`src/rtl/serial_decoder_controller.sv`:
```
// Start-bit-aligned serial frame decoder: deserialises LSB-first bytes, checks
// even parity and the stop bit, and queues good bytes in a 2-entry output buffer.
module serial_decoder_controller #(
   parameter int DATA_BITS  = 8,
   parameter int PARITY_EN  = 1,
   parameter int FIFO_DEPTH = 2
) (
   input  logic       clock,
   input  logic       _reset,
   input  logic       serialIn,
   input  logic       enable,
   output logic [7:0] byteOut,
   output logic       byteValid,
   input  logic       byteReady,
   output logic       parityError,
   output logic       framingError,
   output logic       overrun,
   output logic       busy,
   output logic [7:0] frameCount,
   output logic [1:0] debug_state
);

   typedef enum logic [1:0] {
      S_IDLE   = 2'd0,
      S_DATA   = 2'd1,
      S_PARITY = 2'd2,
      S_STOP   = 2'd3
   } state_t;

   localparam logic [2:0] LAST_BIT = 3'(DATA_BITS - 1);

   generate
      if (FIFO_DEPTH != 2) begin : g_depth_check
         $error("serial_decoder_controller: output buffer is fixed at 2 entries");
      end
      if (DATA_BITS < 1 || DATA_BITS > 8) begin : g_width_check
         $error("serial_decoder_controller: DATA_BITS must be 1..8");
      end
   endgenerate

   state_t     state, state_nxt;
   logic [7:0] shift_q, shift_d;
   logic [2:0] bit_cnt_q, bit_cnt_d;
   logic       par_bad_q, par_bad_d;
   logic       stop_sample;

   logic [7:0] mem [2];
   logic       wr_ptr, rd_ptr;
   logic [1:0] count;
   logic       full, push, pop, good_frame;
   logic       drop_framing, drop_parity, drop_overrun;

   // Frame sequencing; a low enable in any active state abandons the frame.
   always_comb begin
      state_nxt   = state;
      shift_d     = shift_q;
      bit_cnt_d   = bit_cnt_q;
      par_bad_d   = par_bad_q;
      stop_sample = 1'b0;
      case (state)
         S_IDLE: begin
            if (enable && !serialIn) begin
               state_nxt = S_DATA;
               bit_cnt_d = 3'd0;
               shift_d   = 8'h00;
               par_bad_d = 1'b0;
            end
         end
         S_DATA: begin
            shift_d                = shift_q >> 1;
            shift_d[DATA_BITS - 1] = serialIn;
            bit_cnt_d              = bit_cnt_q + 3'd1;
            if (bit_cnt_q == LAST_BIT) begin
               state_nxt = (PARITY_EN != 0) ? S_PARITY : S_STOP;
            end
         end
         S_PARITY: begin
            par_bad_d = (^shift_q) ^ serialIn;
            state_nxt = S_STOP;
         end
         S_STOP: begin
            stop_sample = 1'b1;
            state_nxt   = S_IDLE;
         end
         default: state_nxt = S_IDLE;
      endcase
      if (!enable && state != S_IDLE) begin
         state_nxt   = S_IDLE;
         stop_sample = 1'b0;
      end
   end

   always_ff @(posedge clock or negedge _reset) begin
      if (!_reset) begin
         state     <= S_IDLE;
         shift_q   <= 8'h00;
         bit_cnt_q <= 3'd0;
         par_bad_q <= 1'b0;
      end else begin
         state     <= state_nxt;
         shift_q   <= shift_d;
         bit_cnt_q <= bit_cnt_d;
         par_bad_q <= par_bad_d;
      end
   end

   // Handshake: the head byte transfers on any rising edge where byteValid and
   // byteReady are both 1; byteOut holds steady while byteValid=1 and byteReady=0.
   assign full         = (count == 2'd2);
   assign pop          = byteValid & byteReady;
   assign drop_framing = stop_sample & ~serialIn;
   assign drop_parity  = stop_sample & serialIn & par_bad_q;
   assign good_frame   = stop_sample & serialIn & ~par_bad_q;
   assign push         = good_frame & (~full | pop);
   assign drop_overrun = good_frame & full & ~pop;

   always_ff @(posedge clock or negedge _reset) begin
      if (!_reset) begin
         mem[0]       <= 8'h00;
         mem[1]       <= 8'h00;
         wr_ptr       <= 1'b0;
         rd_ptr       <= 1'b0;
         count        <= 2'd0;
         frameCount   <= 8'h00;
         parityError  <= 1'b0;
         framingError <= 1'b0;
         overrun      <= 1'b0;
      end else begin
         // At full, the write slot equals the head slot being popped this edge.
         if (push) begin
            mem[wr_ptr] <= shift_q;
            wr_ptr      <= ~wr_ptr;
            frameCount  <= frameCount + 8'd1;
         end
         if (pop) begin
            rd_ptr <= ~rd_ptr;
         end
         case ({push, pop})
            2'b10:   count <= count + 2'd1;
            2'b01:   count <= count - 2'd1;
            default: count <= count;
         endcase
         parityError  <= drop_parity;
         framingError <= drop_framing;
         overrun      <= drop_overrun;
      end
   end

   assign byteValid   = (count != 2'd0);
   assign byteOut     = byteValid ? mem[rd_ptr] : 8'h00;
   assign busy        = (state != S_IDLE);
   assign debug_state = state;

endmodule

```
`config.mk`:
```
export PLATFORM = asap7
export DESIGN_NAME = serial_decoder_controller
export DESIGN_NICKNAME = d
export VERILOG_FILES = /design/src/rtl/serial_decoder_controller.sv
export SDC_FILE = /design/constraint.sdc
export NUM_CORES = 1
export LEC_CHECK = 0
export ABC_AREA = 1
export BUFFER_PORTS_ARGS = -buffer_cell BUFx2_ASAP7_75t_R
export CAP_MARGIN = 20
export CELL_PAD_IN_SITES_DETAIL_PLACEMENT = 1
export CELL_PAD_IN_SITES_GLOBAL_PLACEMENT = 1
export CORE_ASPECT_RATIO = 0.9
export CORE_MARGIN = 0.75
export CORE_UTILIZATION = 43
export CORNER = WC
export CTS_CLUSTER_DIAMETER = 8
export DETAILED_ROUTE_END_ITERATION = 8
export PLACE_DENSITY_LB_ADDON = 0.1
export SYNTH_ARGS = -nofsm -noshare
export SYNTH_HDL_FRONTEND = slang
export SYNTH_SLANG_ARGS = --single-unit
```
`constraint.sdc`:
```
# times in ps, capacitances in fF
create_clock -name clock -period 415 [get_ports clock]
set_input_delay 124.5 -clock clock [delete_from_list [all_inputs] [get_ports clock]]
set_output_delay 124.5 -clock clock [all_outputs]
set_load 1 [all_outputs]
```
==> out/metrics.yaml <==
status:
  outcome: "finished, violations left"
  violations: "negative setup slack"
pwr:
  cellLeakagePower_nw: 546
  powerDensity_mw_per_mm2: 7090
  vdd_drop_max_v: 0.00315
  power.total_mw: 0.332
timing:
  final_max_slew_viol_count: 0
  setup_violations: 21
  slew-limit-headroom: 0.423
  finalHoldViolCount: 0
  worst_slew_pin_slew_ps: 185
  fin_crit_ps: 456
  skew_ps: 8.43
  clock.fmax_mhz: 2190
  fin_ws_ps: -41.2
  rsz0062_at_grt: "yes"
  post-route-period-util: 1.10
job:
  drv_cap: 0
drt:
  drt_iter0_drc: 22
  route.m4.wl_microns: 37
  vias: 2585
  drt-wirelength-per-cell_microns: 1.58
  drt-m2-wl_microns: 288
  drt_wl_total_microns: 686
  vias_per_cell: 5.94
  antenna_left: 0
  drc_errors: 0
  first_pass_iters: 2
  wl_m3_microns: 342
worst_setup_path:
  cp-end-kind: "output port"
  required_ps: 291
  cpLargestDelayFamily: "flip-flops"
  worst-path-buf-inv: 2
  rr_worst_depth: 9
  cp-endpoint: "byteOut[6]"
  arrival_ps: 332
  worstReg2RegStart: "debug_state[1]"
  crit_fanout: 17
  critPathLaunchType: "flop"
  max_stage_delay_ps: 99
  critPathKind: "flop to output port"
  path_cells: "BUFx6f > NAND2x1 > OA211x2 > BUFx2"
  cp_num_cells: 4
  r2r_end: "mem[10]"
  rrSetupSlack_ps: -9
  critPathSlowestCell: "DFFASRHQNx1"
  startpoint: "rd_ptr"
synth:
  synth.distinct_cells: 31
  synth_area_sq_um: 37.7
  yosys_warnings: 1
  syn_avg_cell_area_sq_um: 0.139
  synthCells: 271
  synth-seq-cells: 45
  synth_seq_area_share: 0.453
floorplan:
  core-area_sq_um: 84.9
  dieArea_sq_um: 118
  die_x_microns: 11.4
  fp.dieH_microns: 10.4
  initial_core_util: 0.444
  pin_count: 28
  placementRows: 32
clock_network:
  cts_tree: "built"
  clk_pin_slew_ps: 63
  htreeDepth: 2
  cts_made_buffers: 5
  cts_sinks: 45
  cts_root_buf: "BUFx2"
  clk_latency_ps: 84
  clock_path_buffers: 2
final_layout:
  nets: 375
  design_area_sq_um: 46.8
  final_cell_mix: "BUFx2 (54), DFFASRHQNx1 (45), TIEHIx1 (45), INVx1 (40)"
  layout_commonest_cell: "BUFx2"
  ff_latch_area_sq_um: 17.1
  multiInputGateArea_sq_um: 16.8
  final_util: 0.551
  n_fill_cell: 624
  area_growth_pct: 24.1
  drive_gt1_frac: 0.396
  antenna_cells: 0
grt:
  grt_max_degree: 46
  grt_overflow: 0
  grt_pass1_wl_microns: 1080
  grt_use_total: 0.0704
  grt_pass1_vias: 2334
placed_design:
  io_buffers: 27
  dp_slack_ps: 15.6
  place_hpwl_microns: 465
  placed_area_sq_um: 42.6
  place_congestion: 0.543
worst_hold_path:
  hold_class: "input port to async pin"
timing repair:
item                                    CTS  global route
setup buffers                             5            21
gates resized for setup                  15            23
pin swaps                                 1             9
hold buffers                              0             0
endpoints found under the setup margin   11            36
cloned                                    0             6
sequential cells by signal, summed over array words and instances (netlist names):
signal        flops
bit_cnt_q         3
count             2
debug_state       2
frameCount        8
framingError      1
mem              16
overrun           1
par_bad_q         1
parityError       1
rd_ptr            1
shift_q           8
wr_ptr            1
cell usage after synthesis (all sizes together):
master,count,area share
INV,43,0.053
NAND3,1,0.0043
AO21,9,0.021
OR3,2,0.0050
DFFASRHQN,45,0.45
TIEHI,1,0.0012
BUF,27,0.056
OR2,1,0.0023
AND2,6,0.014
AOI21,3,0.0093
AND4,3,0.0081
OAI22,1,0.0039
OA211,8,0.025
OA21,17,0.046
OAI21,8,0.025
XOR2,13,0.055
AND3,17,0.039
NOR2,31,0.086
AO32,8,0.025
NOR3,1,0.0043
XNOR2,1,0.0043
OR4,1,0.0027
NAND2,24,0.057
metrics by stage:
stage | TNS [ps] | std cells | hold WS, ps
2_1_floorplan | -74.4 | 315 | 87.7
3_3_place_gp | 0 | 395 | 90.5
3_5_place_dp | 0 | 395 | 93.6
4_1_cts | -346 | 408 | 71.8
5_1_grt | -791 | 435 | 69.0
6_report | -387 | 435 | 71.6
logic make-up after synthesis:
family,Yosys count,share of synthesized area
AOI/OAI and AO/OA,54,0.154
buffers and inverters,70,0.109
DFF,45,0.453
xor gates and xnor gates,14,0.0596
and+or+nand+nor,87,0.223
other,1,0.00116
final cells by class:
type                            instances  area share
Sequential cell                        45       0.365
Multi-Input combinational cell        156       0.360
Timing Repair Buffer                   71       0.131
Inverter                               43      0.0427
Tie cell                               45      0.0421
Tap cell                               64      0.0399
Clock buffer                            7      0.0131
Timing Repair inverter                  3     0.00530
Clock inverter                          1     0.00156
worst min path at each step:
stage,cells past startpoint,start,endpoint
after global placement,1,bit_cnt_q[2],bit_cnt_q[2]
final,2,_reset,debug_state[0]
after CTS,2,_reset,shift_q[4]
after floorplan,1,frameCount[1],frameCount[1]
after global routing,2,_reset,shift_q[4]
after detailed placement,1,frameCount[1],frameCount[1]
where the power goes:
part           internal (mW)  switching (mW)  total, mW
clock network         0.0187          0.0325     0.0513
logic                 0.0689          0.0705      0.140
registers              0.121          0.0200      0.141
per-layer routing:
layer  vias up  GRT usage  part of all wire
M7           -          0                 0
M6           0          0                 0
M5           0     0.0246             0.026
M4          23     0.0165             0.054
M3          78      0.129              0.50
M2        1481      0.177              0.42
M1        1003          -                 -
Note: power is estimated with default switching activity, not from simulation.
